The PDK used here is IHP SG13G2 with a modified .lib file: the timing, capacitance and power values were changed, while the .lef, .gds and wire RC files are unchanged. All results below are for the modified .lib, and differ from what the original PDK gives.

`src/rtl/branch_resolve_bht.sv`:
```
// Decode-stage branch resolver with a PC-indexed table of 2-bit saturating
// counters. It resolves conditional branches, feeds the taken prediction to
// fetch, trains the table on each resolved branch, and keeps saturating
// branch and misprediction counters.
module branch_resolve_bht #(
  parameter int         WIDTH     = 32,
  parameter int         BHT_DEPTH = 64,
  parameter logic [1:0] CNT_INIT  = 2'b01,
  parameter int         STAT_W    = 32
) (
  input  logic              clk,
  input  logic              reset,
  input  logic [WIDTH-1:0]  pc_f,
  output logic              pred_taken_f,
  input  logic [31:0]       ir_d,
  input  logic [WIDTH-1:0]  v1_d,
  input  logic [WIDTH-1:0]  v2_d,
  input  logic [WIDTH-1:0]  pc_d,
  input  logic              pred_taken_d,
  input  logic              valid_d,
  input  logic              stall_d,
  output logic              is_branch_d,
  output logic              taken_d,
  output logic              mispredict_d,
  output logic [STAT_W-1:0] br_count,
  output logic [STAT_W-1:0] miss_count
);

  localparam int IDX_W = $clog2(BHT_DEPTH);

  localparam logic [5:0] OP_REGIMM = 6'b000001;
  localparam logic [5:0] OP_BEQ    = 6'b000100;
  localparam logic [5:0] OP_BNE    = 6'b000101;
  localparam logic [5:0] OP_BLEZ   = 6'b000110;
  localparam logic [5:0] OP_BGTZ   = 6'b000111;
  localparam logic [4:0] RT_BLTZ   = 5'b00000;
  localparam logic [4:0] RT_BGEZ   = 5'b00001;

  logic [1:0]       bht [BHT_DEPTH];
  logic [IDX_W-1:0] idx_f;
  logic [IDX_W-1:0] idx_d;
  logic [5:0]       op;
  logic [4:0]       rt;
  logic signed [WIDTH-1:0] v1_s;
  logic             v1_neg;
  logic             v1_zero;
  logic             resolve;
  logic             unused;

  // Two-bit counter step toward the resolved direction, pinned at both ends.
  function automatic logic [1:0] bht_next(input logic [1:0] cnt, input logic taken);
    logic [1:0] nxt;
    nxt = cnt;
    if (taken && cnt != 2'b11)
      nxt = cnt + 2'b01;
    else if (!taken && cnt != 2'b00)
      nxt = cnt - 2'b01;
    return nxt;
  endfunction

  // Statistics counters stop at all-ones instead of wrapping.
  function automatic logic [STAT_W-1:0] stat_inc(input logic [STAT_W-1:0] cnt);
    return (&cnt) ? cnt : cnt + 1'b1;
  endfunction

  assign idx_f = pc_f[IDX_W+1:2];
  assign idx_d = pc_d[IDX_W+1:2];
  assign op    = ir_d[31:26];
  assign rt    = ir_d[20:16];
  assign v1_s  = v1_d;

  // Sign and zero tests cover every signed compare against zero.
  assign v1_neg  = v1_s[WIDTH-1];
  assign v1_zero = (v1_s == '0);

  // Old entry value is returned on a same-index write: no bypass.
  assign pred_taken_f = bht[idx_f][1];

  // Branch decode and condition evaluation; every path assigns both outputs.
  always_comb begin
    is_branch_d = 1'b0;
    taken_d     = 1'b0;
    case (op)
      OP_BEQ: begin
        is_branch_d = 1'b1;
        taken_d     = (v1_d == v2_d);
      end
      OP_BNE: begin
        is_branch_d = 1'b1;
        taken_d     = (v1_d != v2_d);
      end
      OP_BLEZ: begin
        is_branch_d = 1'b1;
        taken_d     = v1_neg | v1_zero;
      end
      OP_BGTZ: begin
        is_branch_d = 1'b1;
        taken_d     = ~v1_neg & ~v1_zero;
      end
      OP_REGIMM: begin
        if (rt == RT_BLTZ) begin
          is_branch_d = 1'b1;
          taken_d     = v1_neg;
        end else if (rt == RT_BGEZ) begin
          is_branch_d = 1'b1;
          taken_d     = ~v1_neg;
        end
      end
      default: begin
        is_branch_d = 1'b0;
        taken_d     = 1'b0;
      end
    endcase
  end

  assign mispredict_d = valid_d & is_branch_d & ~stall_d & (taken_d != pred_taken_d);
  assign resolve      = valid_d & is_branch_d & ~stall_d & reset;

  // BHT: reset to the initial bias, otherwise train the entry on each resolve.
  always_ff @(posedge clk) begin
    if (!reset) begin
      for (int i = 0; i < BHT_DEPTH; i++)
        bht[i] <= CNT_INIT;
    end else if (resolve) begin
      bht[idx_d] <= bht_next(bht[idx_d], taken_d);
    end
  end

  // Resolved-branch and misprediction statistics.
  always_ff @(posedge clk) begin
    if (!reset) begin
      br_count   <= '0;
      miss_count <= '0;
    end else if (resolve) begin
      br_count <= stat_inc(br_count);
      if (mispredict_d)
        miss_count <= stat_inc(miss_count);
    end
  end

  assign unused = ^{pc_f[1:0], pc_f[WIDTH-1:IDX_W+2], pc_d[1:0], pc_d[WIDTH-1:IDX_W+2],
                    ir_d[25:21], ir_d[15:0]};

endmodule

```
`config.mk`:
```
export PLATFORM = ihp-sg13g2
export DESIGN_NAME = branch_resolve_bht
export DESIGN_NICKNAME = d
export VERILOG_FILES = /design/src/rtl/branch_resolve_bht.sv
export SDC_FILE = /design/constraint.sdc
export NUM_CORES = 1
export LEC_CHECK = 0
export CORE_MARGIN = 22
export CORE_UTILIZATION = 55
export DETAILED_ROUTE_END_ITERATION = 6
export DONT_BUFFER_PORTS = 1
export LIB_FILES = /design/modified/sg13g2_stdcell_typ_1p20V_25C.lib
export PLACE_DENSITY_LB_ADDON = 0.2
export SYNTH_ARGS = -nofsm -noshare
export SYNTH_HDL_FRONTEND = slang
export SYNTH_SLANG_ARGS = --single-unit
```
`constraint.sdc`:
```
create_clock -name clk -period 3.05 [get_ports clk]
set_clock_uncertainty 0.1 [all_clocks]
set_input_delay 0.4575 -clock clk [delete_from_list [all_inputs] [get_ports clk]]
set_output_delay 0.4575 -clock clk [all_outputs]
set_load 0.005 [all_outputs]
```
`ihp-sg13g2_excerpts/config.mk`:
```
# Excerpt of ihp-sg13g2/config.mk
# The design's config.mk overrides what is set with ?=.
export DONT_USE_CELLS += \
sg13g2_lgcp_1 \
sg13g2_sighold \
sg13g2_slgcp_1 \
sg13g2_dfrbp_2
export CORE_MARGIN ?= 17.5
export PLACE_DENSITY ?= 0.65
export MIN_ROUTING_LAYER    ?= Metal2
export MAX_ROUTING_LAYER    ?= Metal5
```
`ihp-sg13g2_excerpts/tech.lef`:
```
# Excerpt of ihp-sg13g2/lef/sg13g2_tech.lef
LAYER Metal2
  TYPE ROUTING ;
  DIRECTION VERTICAL ;
  PITCH 0.48 ;
  WIDTH 0.20 ;
END Metal2
LAYER Metal3
  TYPE ROUTING ;
  DIRECTION HORIZONTAL ;
  PITCH 0.42 ;
  WIDTH 0.20 ;
END Metal3
LAYER Metal4
  TYPE ROUTING ;
  DIRECTION VERTICAL ;
  PITCH 0.48 ;
  WIDTH 0.20 ;
END Metal4
LAYER Metal5
  TYPE ROUTING ;
  DIRECTION HORIZONTAL ;
  PITCH 0.42 ;
  WIDTH 0.20 ;
END Metal5
# Excerpt of ihp-sg13g2/lef/sg13g2_stdcell.lef
SITE CoreSite
  CLASS CORE ;
  SIZE 0.48 BY 3.78 ;
END CoreSite
```
`ihp-sg13g2_excerpts/setRC.tcl`:
```
# Excerpt of ihp-sg13g2/setRC.tcl
# Resistance in kohm and capacitance in pF, per um of wire. Final timing uses extracted values instead.
set_layer_rc -layer Metal2 -resistance 2.53519E-03 -capacitance 1.69121E-04
set_layer_rc -layer Metal3 -resistance 1.54329E-03 -capacitance 1.82832E-04
set_layer_rc -layer Metal4 -resistance 6.31424E-04 -capacitance 1.66454E-04
set_layer_rc -layer Metal5 -resistance 6.84051E-04 -capacitance 8.57431E-05
set_wire_rc -signal -resistance 2.07259E-03 -capacitance 1.73072E-04
set_wire_rc -clock -resistance 2.48603E-03 -capacitance 1.44812E-04
```
`ihp-sg13g2_excerpts/modified/cells.lib`:
```
/* Modified .lib (not the original IHP SG13G2 values) */
/* Excerpt of the modified library that the flow read. It holds, for a selection of cell families,
   the type with the most instances after synthesis (run 1). Some cells of the worst setup path
   after layout (run 1) are included. Delay tables are given for some arcs of that path, cut to the
   rows and columns near its slews and loads. Where several tables fit an arc's edges, the slowest
   sets its delay; tables that set no delay on this path are left out. The other tables are samples,
   cut to their first index points. Everything else is left out. */
/* /design/modified/sg13g2_stdcell_typ_1p20V_25C.lib (modified) */
library (sg13g2_stdcell_typ_1p20V_25C) {
  delay_model : table_lookup;
  capacitive_load_unit (1,pf);
  leakage_power_unit : "1pW";
  time_unit : "1ns";
  voltage_unit : "1V";
  input_threshold_pct_fall : 50;
  input_threshold_pct_rise : 50;
  nom_voltage : 1.2;
  output_threshold_pct_fall : 50;
  output_threshold_pct_rise : 50;
  slew_lower_threshold_pct_fall : 20;
  slew_lower_threshold_pct_rise : 20;
  slew_upper_threshold_pct_fall : 80;
  slew_upper_threshold_pct_rise : 80;
  power_lut_template (POWER_7x7ds1) {
    variable_1 : input_transition_time;
    variable_2 : total_output_net_capacitance;
  }
  lu_table_template (TIMING_DELAY_7x7ds1) {
    variable_1 : input_net_transition;
    variable_2 : total_output_net_capacitance;
  }
  power_lut_template (passive_POWER_7x1ds1) {
    variable_1 : input_transition_time;
  }
  cell (sg13g2_a21o_1) {
    area : 12.7008;
    pin (X) {
      direction : "output";
      function : "((A1*A2)+B1)";
      max_capacitance : 0.3;
      timing () {
        related_pin : "A2";
        timing_sense : positive_unate;
        timing_type : combinational;
        when : "!B1";
        cell_rise (TIMING_DELAY_7x7ds1) {
          index_1 ("0.0966, 0.174, 0.3294");
          index_2 ("0.001, 0.0234");
          values ( \
            "0.178046, 0.285272", \
            "0.214678, 0.323558", \
            "0.269943, 0.381797" \
          );
        }
      }
    }
    pin (A1) {
      direction : "input";
      capacitance : 0.00209254;
    }
    pin (A2) {
      direction : "input";
      capacitance : 0.00216165;
    }
    pin (B1) {
      direction : "input";
      capacitance : 0.00202636;
    }
  }
  cell (sg13g2_a22oi_1) {
    area : 10.8486;
    cell_leakage_power : 165.249;
    pin (Y) {
      direction : "output";
      function : "!((A1*A2)+(B1*B2))";
      max_capacitance : 0.3;
    }
    pin (A1) {
      direction : "input";
      capacitance : 0.00238978;
    }
    pin (A2) {
      direction : "input";
      capacitance : 0.00238368;
    }
    pin (B1) {
      direction : "input";
      capacitance : 0.00233916;
    }
    pin (B2) {
      direction : "input";
      capacitance : 0.00232185;
    }
  }
  cell (sg13g2_and2_1) {
    area : 9.072;
    cell_leakage_power : 125.225;
    pin (X) {
      direction : "output";
      function : "(A*B)";
      max_capacitance : 0.3;
    }
    pin (A) {
      direction : "input";
      capacitance : 0.00175437;
    }
    pin (B) {
      direction : "input";
      capacitance : 0.00174992;
    }
  }
  cell (sg13g2_and4_1) {
    area : 14.5152;
    pin (X) {
      direction : "output";
      function : "(A*B*C*D)";
      max_capacitance : 0.3;
      timing () {
        related_pin : "D";
        timing_sense : positive_unate;
        timing_type : combinational;
        cell_rise (TIMING_DELAY_7x7ds1) {
          index_1 ("0.0186, 0.0966");
          index_2 ("0.039, 0.0648");
          values ( \
            "0.251959, 0.319999", \
            "0.278473, 0.346646" \
          );
        }
      }
    }
    pin (A) {
      direction : "input";
      capacitance : 0.00163514;
    }
    pin (B) {
      direction : "input";
      capacitance : 0.0017221;
    }
    pin (C) {
      direction : "input";
      capacitance : 0.00171892;
    }
    pin (D) {
      direction : "input";
      capacitance : 0.00172441;
    }
  }
  cell (sg13g2_buf_1) {
    area : 7.2576;
    cell_leakage_power : 70.6029;
    pin (X) {
      direction : "output";
      function : "A";
      max_capacitance : 0.3;
      timing () {
        related_pin : "A";
        timing_sense : positive_unate;
        timing_type : combinational;
        cell_rise (TIMING_DELAY_7x7ds1) {
          index_1 ("0.0186, 0.0966");
          index_2 ("0.001, 0.0234, 0.039");
          values ( \
            "0.052683, 0.122234, 0.168424", \
            "0.0879528, 0.158182, 0.204448" \
          );
        }
      }
    }
    pin (A) {
      direction : "input";
      capacitance : 0.00196915;
    }
  }
  cell (sg13g2_dfrbpq_1) {
    area : 48.9888;
    cell_leakage_power : 387.992;
    pin (Q) {
      direction : "output";
      function : "IQ";
      max_capacitance : 0.3;
      timing () {
        related_pin : "CLK";
        timing_sense : non_unate;
        timing_type : rising_edge;
        cell_rise (TIMING_DELAY_7x7ds1) {
          index_1 ("0.0186, 0.0966");
          index_2 ("0.001, 0.0234, 0.039");
          values ( \
            "0.151623, 0.214909, 0.256926", \
            "0.188067, 0.251911, 0.29404" \
          );
        }
      }
    }
    pin (CLK) {
      direction : "input";
      capacitance : 0.0026035;
      internal_power () {
        rise_power (passive_POWER_7x1ds1) {
          index_1 ("0.0186, 0.0966");
          values ( \
            "0.00883744, 0.0085284" \
          );
        }
      }
    }
    pin (D) {
      direction : "input";
      capacitance : 0.00133444;
    }
    pin (RESET_B) {
      direction : "input";
      capacitance : 0.00478146;
    }
    ff (IQ,IQN) {
      clear : "RESET_B'";
      clocked_on : "CLK";
      next_state : "D";
    }
  }
  cell (sg13g2_inv_1) {
    area : 5.4432;
    cell_leakage_power : 48.5125;
    pin (Y) {
      direction : "output";
      function : "!(A)";
      max_capacitance : 0.3;
      timing () {
        related_pin : "A";
        timing_sense : negative_unate;
        timing_type : combinational;
        cell_rise (TIMING_DELAY_7x7ds1) {
          index_1 ("0.0186, 0.0966, 0.174");
          index_2 ("0.001, 0.0234, 0.039");
          values ( \
            "0.0337261, 0.139231, 0.210145", \
            "0.0653268, 0.208902, 0.282641", \
            "0.0811133, 0.264089, 0.346429" \
          );
        }
      }
    }
    pin (A) {
      direction : "input";
      capacitance : 0.00223661;
    }
  }
  cell (sg13g2_mux2_1) {
    area : 18.144;
    cell_leakage_power : 325.167;
    pin (X) {
      direction : "output";
      function : "(!S*A0)+(S*A1)";
      max_capacitance : 0.3;
      timing () {
        related_pin : "A0";
        timing_sense : positive_unate;
        timing_type : combinational;
        cell_rise (TIMING_DELAY_7x7ds1) {
          index_1 ("0.0186, 0.0966");
          index_2 ("0.001, 0.0234");
          values ( \
            "0.101869, 0.192928", \
            "0.147661, 0.239148" \
          );
        }
      }
      internal_power () {
        related_pin : "S";
        rise_power (POWER_7x7ds1) {
          index_1 ("0.0186, 0.0966");
          index_2 ("0.001, 0.0234");
          values ( \
            "0.00853216, 0.00888993", \
            "0.0084463, 0.00878593" \
          );
        }
      }
    }
    pin (A0) {
      direction : "input";
      capacitance : 0.00230786;
    }
    pin (A1) {
      direction : "input";
      capacitance : 0.00239423;
    }
    pin (S) {
      direction : "input";
      capacitance : 0.00419176;
    }
  }
  cell (sg13g2_nand2_1) {
    area : 7.2576;
    cell_leakage_power : 110.494;
    pin (Y) {
      direction : "output";
      function : "!(A*B)";
      max_capacitance : 0.3;
    }
    pin (A) {
      direction : "input";
      capacitance : 0.00190471;
    }
    pin (B) {
      direction : "input";
      capacitance : 0.00196556;
    }
  }
  cell (sg13g2_nand4_1) {
    area : 10.8864;
    pin (Y) {
      direction : "output";
      function : "!(A*B*C*D)";
      max_capacitance : 0.3;
      timing () {
        related_pin : "D";
        timing_sense : negative_unate;
        timing_type : combinational;
        cell_fall (TIMING_DELAY_7x7ds1) {
          index_1 ("0.0966, 0.174, 0.3294");
          index_2 ("0.001, 0.0234");
          values ( \
            "0.126201, 0.336383", \
            "0.14674, 0.363586", \
            "0.176888, 0.410657" \
          );
        }
      }
    }
    pin (A) {
      direction : "input";
      capacitance : 0.00189488;
    }
    pin (B) {
      direction : "input";
      capacitance : 0.00198682;
    }
    pin (C) {
      direction : "input";
      capacitance : 0.00199919;
    }
    pin (D) {
      direction : "input";
      capacitance : 0.00197956;
    }
  }
  cell (sg13g2_nor2_1) {
    area : 7.2576;
    cell_leakage_power : 72.9727;
    pin (Y) {
      direction : "output";
      function : "!(A+B)";
      max_capacitance : 0.3;
    }
    pin (A) {
      direction : "input";
      capacitance : 0.00297987;
    }
    pin (B) {
      direction : "input";
      capacitance : 0.00286068;
    }
  }
  cell (sg13g2_nor2b_1) {
    area : 9.072;
    pin (Y) {
      direction : "output";
      function : "!(A+!B_N)";
      max_capacitance : 0.3;
      timing () {
        related_pin : "B_N";
        timing_sense : positive_unate;
        timing_type : combinational;
        cell_rise (TIMING_DELAY_7x7ds1) {
          index_1 ("0.174, 0.3294");
          index_2 ("0.001, 0.0234, 0.039");
          values ( \
            "0.166356, 0.338931, 0.456881", \
            "0.206535, 0.380153, 0.498378" \
          );
        }
      }
    }
    pin (A) {
      direction : "input";
      capacitance : 0.00286501;
    }
    pin (B_N) {
      direction : "input";
      capacitance : 0.00222061;
    }
  }
  cell (sg13g2_o21ai_1) {
    area : 9.072;
    cell_leakage_power : 131.706;
    pin (Y) {
      direction : "output";
      function : "!((A1+A2)*B1)";
      max_capacitance : 0.3;
      timing () {
        related_pin : "A1";
        timing_sense : negative_unate;
        timing_type : combinational;
        cell_rise (TIMING_DELAY_7x7ds1) {
          index_1 ("0.0186, 0.0966");
          index_2 ("0.001, 0.0234");
          values ( \
            "0.0755309, 0.252699", \
            "0.107744, 0.289316" \
          );
        }
      }
      internal_power () {
        related_pin : "B1";
        rise_power (POWER_7x7ds1) {
          index_1 ("0.0186, 0.0966");
          index_2 ("0.001, 0.0234, 0.039");
          values ( \
            "0.00208863, 0.002722, 0.0027126", \
            "0.00189948, 0.00243091, 0.00247898" \
          );
        }
      }
    }
    pin (A1) {
      direction : "input";
      capacitance : 0.00225894;
    }
    pin (A2) {
      direction : "input";
      capacitance : 0.0022382;
    }
    pin (B1) {
      direction : "input";
      capacitance : 0.00215045;
    }
  }
  cell (sg13g2_or3_1) {
    area : 12.7008;
    cell_leakage_power : 87.7846;
    pin (X) {
      direction : "output";
      function : "(A+B+C)";
      max_capacitance : 0.3;
      timing () {
        related_pin : "A";
        timing_sense : positive_unate;
        timing_type : combinational;
        cell_rise (TIMING_DELAY_7x7ds1) {
          index_1 ("0.0186, 0.0966, 0.174");
          index_2 ("0.001, 0.0234, 0.039");
          values ( \
            "0.0593919, 0.121621, 0.161834", \
            "0.0970066, 0.159599, 0.199775", \
            "0.12258, 0.186177, 0.226318" \
          );
        }
      }
    }
    pin (A) {
      direction : "input";
      capacitance : 0.00168625;
    }
    pin (B) {
      direction : "input";
      capacitance : 0.00164296;
    }
    pin (C) {
      direction : "input";
      capacitance : 0.001562;
    }
  }
  cell (sg13g2_tiehi) {
    area : 7.2576;
    cell_leakage_power : 74.3246;
    pin (L_HI) {
      direction : "output";
      function : "1";
    }
  }
  cell (sg13g2_xnor2_1) {
    area : 14.5152;
    cell_leakage_power : 165.552;
    pin (Y) {
      direction : "output";
      function : "!(A^B)";
      max_capacitance : 0.3;
      timing () {
        related_pin : "A";
        timing_sense : non_unate;
        timing_type : combinational;
        cell_rise (TIMING_DELAY_7x7ds1) {
          index_1 ("0.0186, 0.0966, 0.174");
          index_2 ("0.001, 0.0234");
          values ( \
            "0.0489565, 0.167773", \
            "0.073744, 0.196725", \
            "0.0891425, 0.22173" \
          );
        }
      }
    }
    pin (A) {
      direction : "input";
      capacitance : 0.00449743;
    }
    pin (B) {
      direction : "input";
      capacitance : 0.00407065;
    }
  }
}
```
The following results are with the modified .lib, not the original.
== Yosys cells after proc, flatten, opt, wreduce, memory -nomap -nowiden ==
Memory sizes are Yosys's and may differ from the RTL's.
Index checks and enable logic that the tools add are counted.

* Register bits: 64
* RAM bits: 128
* Input port bits: 165
* Word-level logic and storage cells: 57
* Memories: 1

* $add $sub $neg: 4
* Equality and inequality tests: 10
* Muxes and demuxes: 17
* Bitwise operators: 11
* Reductions and logical operators: 12

{| class="wikitable"
|+ Memories
! memory !! words !! width !! rd ports !! clocked after memory_dff !! write ports !! RTL line !! text
|-
| bht || 64 || 2 || 2 || 0 || 64 || 39 || <nowiki>logic [1:0] bht [BHT_DEPTH];</nowiki>
|}

{| class="wikitable"
|+ Operator list
! kind !! number
|-
| $add A32 B1 Y32 const B || 2
|-
| $reduce_and A32 Y1 || 2
|-
| $eq A32 B32 Y1 || 1
|-
| $logic_not A32 Y1 || 1
|-
| $ne A32 B32 Y1 || 1
|-
| $eq A6 B3 Y1 const B || 4
|-
| $mux W2 || 5
|-
| $mux W1 || 9
|-
| $eq A6 B1 Y1 const B || 1
|-
| $mux W6 || 1
|-
| $and A1 B1 Y1 || 5
|-
| $eq A5 B1 Y1 const B || 1
|-
| $logic_not A5 Y1 || 1
|-
| $not A1 Y1 || 5
|-
| $pmux W1 S5 || 1
|-
| $reduce_or A4 Y1 || 1
|-
| $reduce_and A3 Y1 || 1
|-
| $add A2 B1 Y2 const B || 1
|-
| $logic_and A1 B1 Y1 || 2
|-
| $ne A2 B2 Y1 const B || 1
|-
| $pmux W1 S2 || 1
|-
| $reduce_and A2 Y1 || 1
|-
| $reduce_bool A2 Y1 || 1
|-
| $reduce_or A2 Y1 || 1
|-
| other kinds (4) || 4
|}

== Longest topological paths before layout ==
Gate-level depths: netlist (run 1).

* Depth in word-level cells: 12
* Mapped depth: 14
* Gate-level depth less buffers: 8

== Worst setup path after synthesis (run 1) ==
No wires, ideal clock.

* Path type: input -> output
* Start point: input port v1_d[23]
* End point: output port mispredict_d
* Data arrival time: 1.798 ns
* Data required time: 2.492 ns
* Setup slack: 0.694 ns
* Stages: 10
* Path through: xnor2_1 > nand4_1 > nor4_1 > a21o_1 > and4_1 > buf_2 > buf_8 > xnor2_1 > buf_2 > nor2b_1

* Longest elaborated chain between the ends: 6
* Elaborated cells between the ends (all ways): 9

{| class="wikitable"
|+ RTL lines
! element !! RTL line !! text
|-
| start, declared || 16 || <nowiki>input logic [WIDTH-1:0] v1_d,</nowiki>
|-
| $logic_not A32 Y1 || 74 || <nowiki>assign v1_zero = (v1_s == '0);</nowiki>
|-
| $not A1 Y1 || 98 || <nowiki>taken_d = ~v1_neg & ~v1_zero;</nowiki>
|-
| $and A1 B1 Y1 || 98 ||
|-
| $pmux W1 S5 * || 83 || <nowiki>case (op)</nowiki>
|-
| $ne A1 B1 Y1 * || 116 || <nowiki>assign mispredict_d = valid_d & is_branch_d & ~stall_d & (taken_d != pred_taken_d);</nowiki>
|-
| $and A1 B1 Y1 * || 116 ||
|-
| end, declared || 24 || <nowiki>output logic mispredict_d,</nowiki>
|}

Mark *: on every way between the ends. The rest lies on a longest branch, timed or not.

== Final worst setup path (run 1) ==
Same ends and word-level chain as after synthesis.

== The excerpt's cells in the synthesized netlist (run 1) ==
{| class="wikitable"
|+ Cells by type
! library cell !! number !! total area (um^2)
|-
| dfrbpq_1 || 192 || 9,405.8
|-
| nand2_1 || 105 || 762.0
|-
| mux2_1 || 103 || 1,868.8
|-
| o21ai_1 || 101 || 916.3
|-
| nor2_1 || 55 || 399.2
|-
| xnor2_1 || 52 || 754.8
|-
| buf_1 || 49 || 355.6
|-
| nand4_1 || 42 || 457.2
|-
| inv_1 || 31 || 168.7
|-
| and2_1 || 21 || 190.5
|-
| a22oi_1 || 17 || 184.4
|-
| and4_1 || 12 || 174.2
|-
| nor2b_1 || 12 || 108.9
|-
| a21o_1 || 11 || 139.7
|-
| or3_1 || 11 || 139.7
|-
| tiehi || 1 || 7.3
|-
| types not in the excerpt (25) || 364 || 5,200.1
|-
| all cells || 1,179 || 21,233.3
|}

== Worst setup path after layout (run 1), arc by arc ==
Loads are pin plus wire capacitance. Wire resistance can move a delay away from a plain table lookup.

* Path type: input -> output
* Arrival at the input port: 0.4575 ns

{| class="wikitable"
|+ Arcs
! library cell !! pins !! edges !! input wire delay (ns) !! input slew (ns) !! fanout !! load capacitance (pF) !! cell delay (ns)
|-
| xnor2_1 || A to Y || fall to rise || 0.0002 || 0.0003 || 1 || 0.0112 || 0.0969
|-
| nand4_1 || D to Y || rise to fall || 0.0002 || 0.1048 || 1 || 0.0049 || 0.1649
|-
| nor4_1 || A to Y || fall to rise || 0.0000 || 0.1068 || 2 || 0.0084 || 0.3039
|-
| a21o_1 || A2 to X || rise to rise || 0.0001 || 0.2652 || 1 || 0.0028 || 0.2560
|-
| and4_1 || D to X || rise to rise || 0.0000 || 0.0503 || 8 || 0.0583 || 0.3128
|-
| xnor2_1 || B to Y || rise to rise || 0.0010 || 0.2330 || 6 || 0.0207 || 0.2273
|-
| nor2b_1 || B_N to Y || rise to rise || 0.0001 || 0.2010 || 1 || 0.0111 || 0.2513
|}

* Data arrival time: 2.0723 ns
* Data required time: 2.4925 ns
* Setup slack: 0.4202 ns

The following results are with the modified .lib, not the original.
==> results of run 1 <==
[sequential cells by signal, summed over array words and instances, names as in the netlist]
name        cells
bht           128
br_count       32
miss_count     32
[layer usage]
metal | wire, um | vias up | share of wire [%]
Metal5 | 46 | - | 0.11
Metal4 | 922 | 4 | 2.2
Metal3 | 20800 | 158 | 49
Metal2 | 21000 | 4063 | 49
Metal1 | - | 4621 | -
[synth_stat cells (14+ instances only)]
master / n / area share, %
a21oi_2: 16 / 1.1
a22oi_1: 17 / 0.87
and2_1: 21 / 0.90
buf_1: 49 / 1.7
buf_2: 14 / 0.60
buf_4: 15 / 1.0
buf_8: 15 / 1.7
dfrbpq_1: 192 / 44
inv_1: 31 / 0.79
mux2_1: 103 / 8.8
mux4_1: 36 / 6.5
nand2_1: 105 / 3.6
nand2b_1: 70 / 3.0
nand3_1: 84 / 3.6
nand4_1: 42 / 2.2
nor2_1: 55 / 1.9
nor3_1: 16 / 0.68
nor4_1: 20 / 1.0
o21ai_1: 101 / 4.3
xnor2_1: 52 / 3.6
[area by class of cell]
type / count / area [sq um] / area share [%]
multi-input cells: 859 / 10500 / 44.8
clock buffers: 49 / 1500 / 6.42
tie cells: 192 / 1390 / 5.94
flip-flops and latches: 192 / 9410 / 40.1
inverters: 32 / 176 / 0.751
repair buffers: 62 / 464 / 1.98
[metrics by stage]
step           instances  total power [mW]  hold slack, ns  cell area, sq um
6_report            1386              5.22           0.104             23400
4_1_cts             1386              5.23           0.141             23400
3_3_place_gp        1337              2.84           0.178             21900
5_1_grt             1386              5.36           0.162             23400
3_5_place_dp        1337              2.84           0.189             21900
2_1_floorplan       1370              2.87           0.168             22600
[kinds of logic (layout without fill, tap and decap cells)]
kind of cell	Yosys count	count (layout)	synth area share, %
AOI/OAI and AO/OA	168	168	8.20
buffers and inverters	127	143	6.22
and+or+nand+nor	487	487	21.5
other	1	192	0.0342
xor gates and xnor gates	63	63	4.31
DFF	192	192	44.3
muxes	141	141	15.4
[path summary, 6_finish.rpt]
path | to | cells after the start
worst max-delay path | mispredict_d | 7
worst min-delay path | br_count[27] | 1
worst max register to register | miss_count[6] | 10
worst min register to register | bht[56][1] | 2
[report_power, final]
group	internal, mW	total (mW)	switching (mW)
logic	0.0977	0.195	0.0969
registers	2.63	2.63	0.000363
clock network	1.66	2.39	0.727
total	4.39	5.22	0.825
[worst register-to-register path, stage delays in order, from the launching register on]
cell,delay (ns)
dfrbpq_1,0.24
and4_1,0.20
nand4_1,0.28
nor4_2,0.39
a21oi_2,0.28
nand2_1,0.09
mux2_2,0.19
buf_1,0.17
buf_1,0.17
o21ai_1,0.10
a21oi_2,0.10
==> flow_summary.ini, run 1 <==
[placement]
pre_cts_ws_ns = 0.207
portBuffers = 0
place_hpwl_um = 31600
gp_congestion = 0.657

[floorplan]
core_sq_mm = 0.0378
dieWidth_um = 240
die_area_sq_mm = 0.0578
fp-row-count = 51
ios = 233
initial_core_util_pct = 56.1
n_tap_cell = 0
die_h_um = 240

[synthesis]
yosysWarnings = 1
yosysUniqueCellTypes = 41
synthFlopType = dfrbpq_1
ys_ff_latch = 192
synth_cells = 1179
seq_area_frac_synth_pct = 44.3
synth_area_sq_mm = 0.0212
syn_area_per_cell_sq_um = 18.0

[worst_setup_path]
cpMostUsedCell = xnor2_1
end_kind = output pin
path_max_fanout = 8
crit_slowest_cell = and4_1
criticalPathCategory = in2out
reg2reg_slack_ns = 0.61
critical_path_arrival_ns = 2.07
path_cells = xnor2_1 > nand4_1 > nor4_1 > a21o_1 > and4_1 > xnor2_1 > nor2b_1
crit_buf_inv = 0
r2r-start = miss_count[1]
max_stage_delay_ns = 0.31
worstSetupStartpoint = v1_d[23]
required_ns = 2.49
critPathLaunchType = input port
path_delay_family = simple AND/OR/NAND/NOR gates

[clock_tree]
cts.repair.resized = 0
cts_setup_buffers = 0
clk_latency_ns = 0.38
clk_pin_slew_worst_paths_ns = 0.03
cts-root-buf = buf_8
cts_hold_buf = 0
cts_tree = built
cts_htree_levels = 5
cts.sinks = 192
cts_buffers = 49
cts_max_path_buffers = 3

[worst_hold_path]
hp-start = reset
hold_class = in2reg

[final_layout]
fin_nets = 1553
diodes = 0
utilization_pct = 61.9
syn_to_final_growth_pct = 10.4
final_layout_size_suffix_gt1_share_pct = 6.93
layout_common_cells = dfrbpq_1 (192), tiehi (192), nand2_1 (105)
fillers = 1902

[power_and_ir_drop]
total_leakage_power_nw = 1220
peakVddDrop_v = 0.00793
power_density_mw_per_mm2 = 222

[sta]
fin_crit_ns = 2.63
max-slew-margin-rel_pct = 82.8
drv_slew = 0
rsz0062_at_grt = false
fmax_mhz = 380
final_hold_viol_count = 0
fanout_violations = 1
tightestPinTransition_ns = 0.431
fin_setup_tns_ns = 0
timing.final.crit_share_pct = 86.2
setup_slack_ns = 0.420
setup_viol = 0

[drt]
via_per_inst = 6.38
routed_wl_um = 42800
wl_per_cell_um = 30.9
ant_nets = 0
initialDrtViolationCount = 509
first_pass_iters = 4
vias = 8846
drcViolationCount = 0

[flow_run]
drv_cap = 0

[grt]
grt_max_degree = 151
overflow = 0
grt_pass1_vias = 9197
antenna_found_initial = 0
grtUsageTotal_pct = 9.77
metal4_usage_pct = 0.00756
metal3_usage_pct = 16.8
top_usage_layer = Metal2
grt_pass1_wl_um = 65800
grtUsagemetal2_pct = 22.8

[run_status]
violations = max-fanout violations
outcome = finished with violations
No activity file was read; power rests on OpenSTA's default activity.
==> inputs of run 2 (changes only) <==
ABC_AREA = 1   (was not set)
The following results are with the modified .lib, not the original.
==> flow_summary.ini, run 2 <==
[run_status]
outcome = finished with violations
violations = max-fanout violations, negative setup slack

[worst_hold_path]
hold_class = in2reg
holdPathEnd = br_count[24]
min_path_cells = 1
hp-start = reset

[floorplan]
die_area_sq_mm = 0.0548
core_sq_mm = 0.0358
fp-row-count = 50
n_tap_cell = 0
initial_core_util_pct = 55.5
die_h_um = 234
ios = 233
dieWidth_um = 234

[synthesis]
seq_area_frac_synth_pct = 47.3
synth_xor_area_share_pct = 4.09
ys_top_cells_by_count = inv_1 (198), nor2_1 (193), dfrbpq_1 (192), nand2_1 (150), a22oi_1 (137)
yosysWarnings = 1
synth_top_area_share_pct = 47.3
synth-simple-area-share_pct = 24.4
synth_top_area_cell = dfrbpq_1
synthTopCellsByArea = dfrbpq_1 (47%), a22oi_1 (7.5%), nor2_1 (7.0%)
ys_ff_latch = 192
synth_compound_area_share_pct = 15.0
synth_comb_area_leader = simple AND/OR/NAND/NOR gates
synth.most_common_cell = inv_1
synthFlopType = dfrbpq_1
syn_area_per_cell_sq_um = 14.2
synthMuxAreaShare_pct = 0.274
synth_area_sq_mm = 0.0199
yosysUniqueCellTypes = 35
synth_cells = 1403

[final_layout]
top_regs = bht (128), br_count (32), miss_count (32)
utilization_pct = 65.4
fin_cells = 1732
largest_reg_flops = 128
layout_common_cells = inv_1 (198), tiehi (192), dfrbpq_1 (187)
final_common_cell = inv_1
final_layout_size_suffix_gt1_share_pct = 7.22
fin_nets = 1899
syn_to_final_growth_pct = 17.9
diodes = 0
design_area_sq_mm = 0.0234
largest-register = bht

[worst_setup_path]
worstSetupStartpoint = br_count[0]
cpMostUsedCell = buf_1
reg2reg_slack_ns = -0.05
end_kind = flip-flop
critPathLaunchType = flip-flop
required_ns = 3.20
r2r-end = br_count[14]
crit_slowest_cell = dfrbpq_2
critical_path_arrival_ns = 3.25
r2r_cells = 28
max_stage_delay_ns = 0.21
criticalPathCategory = reg2reg
r2r-start = br_count[0]
path_max_fanout = 6

[sta]
final_hold_viol_count = 0
fin_crit_ns = 3.10
timing.final.crit_share_pct = 102
rsz0062_at_grt = true
tightestPinTransition_ns = 0.336
max-slew-margin-rel_pct = 86.6
drv_slew = 0
setup_viol = 2
setup_slack_ns = -0.0532
fmax_mhz = 322
fin_setup_tns_ns = -0.0536
fanout_violations = 1

[grt]
grt_max_degree = 56
grtUsageTotal_pct = 10.7
grt_pass1_wl_um = 67800
antenna_found_initial = 0
overflow = 0
grt_pass1_vias = 9956

[clock_tree]
clk_latency_ns = 0.38
cts_htree_levels = 5
cts.sinks = 192
cts_buffers = 49
cts_hold_buf = 0
cts_tree = built
clk_pin_slew_worst_paths_ns = 0.03
cts_max_path_buffers = 3
cts-root-buf = buf_8

[drt]
routed-wl-metal4_um = 2680
ant_nets = 0
routed_wl_um = 45500
wl_metal2_um = 22100
top_layer_used = Metal5
via_per_inst = 5.99
initialDrtViolationCount = 598
wl_per_cell_um = 26.3
drcViolationCount = 0
dr_wl_metal3_um = 20600
vias = 10400
first_pass_iters = 5

[power_and_ir_drop]
finalPower_mw = 5.22
peakVddDrop_v = 0.00440
total_leakage_power_nw = 1010
power_density_mw_per_mm2 = 223

[flow_run]
drv_cap = 0

[placement]
dp.cells = 1625
portBuffers = 0
place_hpwl_um = 34400
place_area_sq_mm = 0.0213
gp_congestion = 0.669
run 2: how the worst max path moves through the flow:
| stage | slack, ns | endpoint | cells after the start |
|---|---|---|---|
| 6_report | -0.05 | br_count[14] | 28 |
| 3_5_place_dp | 0.05 | miss_count[6] | 22 |
| 2_1_floorplan | 0.48 | miss_count[4] | 23 |
| 4_1_cts | 0.006 | miss_count[5] | 22 |
| 5_1_grt | -0.30 | br_count[14] | 28 |
| 3_3_place_gp | 0.09 | miss_count[0] | 21 |
run 2: metal layers:
metal   up-vias  track usage, %
Metal3      419            17.8
Metal1     5271               -
Metal2     4672            25.4
Metal4        8           0.433
Metal5        -               0
run 2: repair_timing:
item                       in CTS  in global routing
setup buffers                   0                 59
setup endpoints to repair       0                 55
gates resized for setup         0                 42
run 2: cell families after synthesis:
logic type / after synthesis
simple gates: 581
compound gates: 298
buf+inv: 272
flops: 192
xor+xnor: 56
mux: 3
other cells: 1
run 2: where the power goes:
part           internal [mW]  switching [mW]  total, mW
Combinational         0.0687           0.137      0.206
Clock                   1.66           0.722       2.39
Sequential              2.63        0.000530       2.63
run 2: area by class of cell:
type	instances	area [sq um]
fillers	1871	12400
flip-flops and latches	192	9410
multi-input cells	938	8790
clock buffers	49	1500
tie cells	192	1390
repair buffers	161	1250
inverters	200	1090
run 2: per-stage QoR:
stage	hold slack (ns)	worst slack (ns)
2_1_floorplan	0.169	0.476
3_3_place_gp	0.183	0.0859
3_5_place_dp	0.192	0.0529
4_1_cts	0.0564	0.00649
5_1_grt	0.0417	-0.297
6_report	0.0645	-0.0532
run 2: critical path, delay by kind of cell (launching register included):
kind | cells | cell delay, ns
and+or+nand+nor | 7 | 1.00
buffers and inverters | 19 | 1.48
DFF | 1 | 0.21
AOI/OAI and AO/OA | 1 | 0.10
xor gates and xnor gates | 1 | 0.09
==> inputs of run 3 (changes only) <==
CORE_UTILIZATION = 63   (was 55)
The following results are with the modified .lib, not the original.
==> flow_summary.ini, run 3 (synthesis results as in run 2) <==
[grt]
grtUsageTotal_pct = 12.0
overflow = 0
grt_max_degree = 56
grt_pass1_wl_um = 68200
grt_pass1_vias = 9938
antenna_found_initial = 0

[power_and_ir_drop]
peakVddDrop_v = 0.00326
finalPower_mw = 5.24
internal-power_mw = 4.36
power.share.switching_pct = 16.8
comb_power_share_pct = 3.9
power_density_mw_per_mm2 = 224
p_switching_mw = 0.881
seqPwrFrac_pct = 50.2
clockPowerShare_pct = 45.9
total_leakage_power_nw = 645

[drt]
vias = 10700
wl_per_cell_um = 26.7
drcViolationCount = 0
initialDrtViolationCount = 820
via_per_inst = 6.17
routed_wl_um = 46200
first_pass_iters = 5
ant_nets = 0

[final_layout]
fillers = 1344
utilization_pct = 76.0
largest-register = bht
fin_nets = 1899
top_regs = bht (128), br_count (32), miss_count (32)
final_common_cell = inv_1
layout_common_cells = inv_1 (197), tiehi (192), dfrbpq_1 (189)
syn_to_final_growth_pct = 17.7
largest_reg_flops = 128
diodes = 0
final_layout_size_suffix_gt1_share_pct = 6.87

[worst_setup_path]
cpMostUsedCell = buf_1
critical_path_arrival_ns = 3.30
r2r-end = miss_count[8]
required_ns = 3.20
critPathLaunchType = flip-flop
end_kind = flip-flop
reg2reg_slack_ns = -0.10
r2r_cells = 31
max_stage_delay_ns = 0.21
criticalPathCategory = reg2reg
crit_slowest_cell = dfrbpq_2
r2r-start = miss_count[0]
path_max_fanout = 4

[run_status]
outcome = finished with violations
violations = max-fanout violations, negative setup slack

[sta]
setup_viol = 8
drv_slew = 0
fanout_violations = 1
fin_crit_ns = 3.15
final_hold_viol_count = 0
rsz0062_at_grt = true
setup_slack_ns = -0.104
fmax_mhz = 317
timing.final.crit_share_pct = 103
tightestPinTransition_ns = 0.623
fin_setup_tns_ns = -0.316
max-slew-margin-rel_pct = 75.2

[floorplan]
n_tap_cell = 0
die_h_um = 222
initial_core_util_pct = 64.5
fp-row-count = 46
die_area_sq_mm = 0.0491
ios = 233
core_sq_mm = 0.0308
dieWidth_um = 222

[clock_tree]
cts_max_path_buffers = 3
cts-root-buf = buf_8
cts_htree_levels = 5
clk_latency_ns = 0.38
cts.sinks = 192
cts_tree = built
cts_buffers = 49
clk_pin_slew_worst_paths_ns = 0.03

[placement]
portBuffers = 0
place_hpwl_um = 33600
gp_congestion = 0.646

[worst_hold_path]
holdPathEnd = br_count[3]
hp-start = reset
min_path_cells = 1
hold_class = in2reg

[flow_run]
drv_cap = 0
==> run 3: changes by cell type in the layout (fill, tap and decap cells not counted), moves of 2 or more <==
| cell | change |
|---|---|
| nor2_1 | +5 |
| a21oi_2 | -3 |
| a21oi_1 | +3 |
| buf_1 | -3 |
| nor2_2 | -5 |
| dfrbpq_1 | +2 |
| dfrbpq_2 | -2 |
| buf_2 | +4 |
==> run 3: how the worst max path moves through the flow <==
| stage | to | depth (start not counted) | from | slack [ns] |
|---|---|---|---|---|
| 2_1_floorplan | miss_count[4] | 23 | miss_count[0] | 0.48 |
| 3_3_place_gp | bht[38][1] | 12 | pc_d[3] | 0.08 |
| 3_5_place_dp | br_count[23] | 17 | br_count[2] | -0.04 |
| 4_1_cts | miss_count[5] | 22 | miss_count[0] | 0.04 |
| 5_1_grt | miss_count[8] | 31 | miss_count[0] | -0.29 |
| 6_report | miss_count[8] | 31 | miss_count[0] | -0.10 |
==> run 3: critical path: cells and delay by family (launching register included) <==
kind	cells	cell delay (ns)
buffers and inverters	23	1.72
flip-flops	1	0.21
AND/OR/NAND/NOR	8	0.99
==> run 3: repair_timing <==
action                                  CTS  global route
resized for setup                         0            28
endpoints found under the setup margin    2            60
hold endpoints to repair                  0             0
setup buffers                             1            63
pin swaps                                 1            16
hold buffers                              0             0
==> run 3: layout make-up <==
| type | count | area (sq um) | share of cell area (%) |
|---|---|---|---|
| repair buffers | 161 | 1240 | 5.31 |
| clock buffers | 49 | 1500 | 6.43 |
| multi-input cells | 938 | 8750 | 37.4 |
| flip-flops and latches | 192 | 9410 | 40.2 |
| inverters | 200 | 1090 | 4.68 |
| tie cells | 192 | 1390 | 5.95 |
==> run 3: metrics by stage <==
| stage | instance area, sq um | setup WS (ns) | std cells | hold WS [ns] |
|---|---|---|---|---|
| 3_3_place_gp | 21300 | 0.0771 | 1621 | 0.188 |
| 5_1_grt | 23400 | -0.291 | 1732 | 0.0880 |
| 2_1_floorplan | 21300 | 0.476 | 1594 | 0.169 |
| 4_1_cts | 22800 | 0.0445 | 1671 | 0.0633 |
| 6_report | 23400 | -0.104 | 1732 | 0.0769 |
| 3_5_place_dp | 21300 | -0.0432 | 1621 | 0.190 |
==> run 3: per-layer routing <==
metal   vias to the layer above  track usage [%]  wire length, um
Metal3                      568             18.3            20000
Metal5                        -                0               82
Metal1                     5274                -                -
Metal2                     4841             30.5            22400
Metal4                        8            0.783             3770
==> run 3: power groups by stage <==
stage / Combinational (mW) / Clock, mW / Sequential, mW
global placement: 0.190 / 0 / 2.65
finish: 0.206 / 2.41 / 2.63
global route: 0.229 / 2.52 / 2.63
detailed placement: 0.194 / 0 / 2.65
CTS: 0.195 / 2.41 / 2.63
floorplan: 0.152 / 0 / 2.65
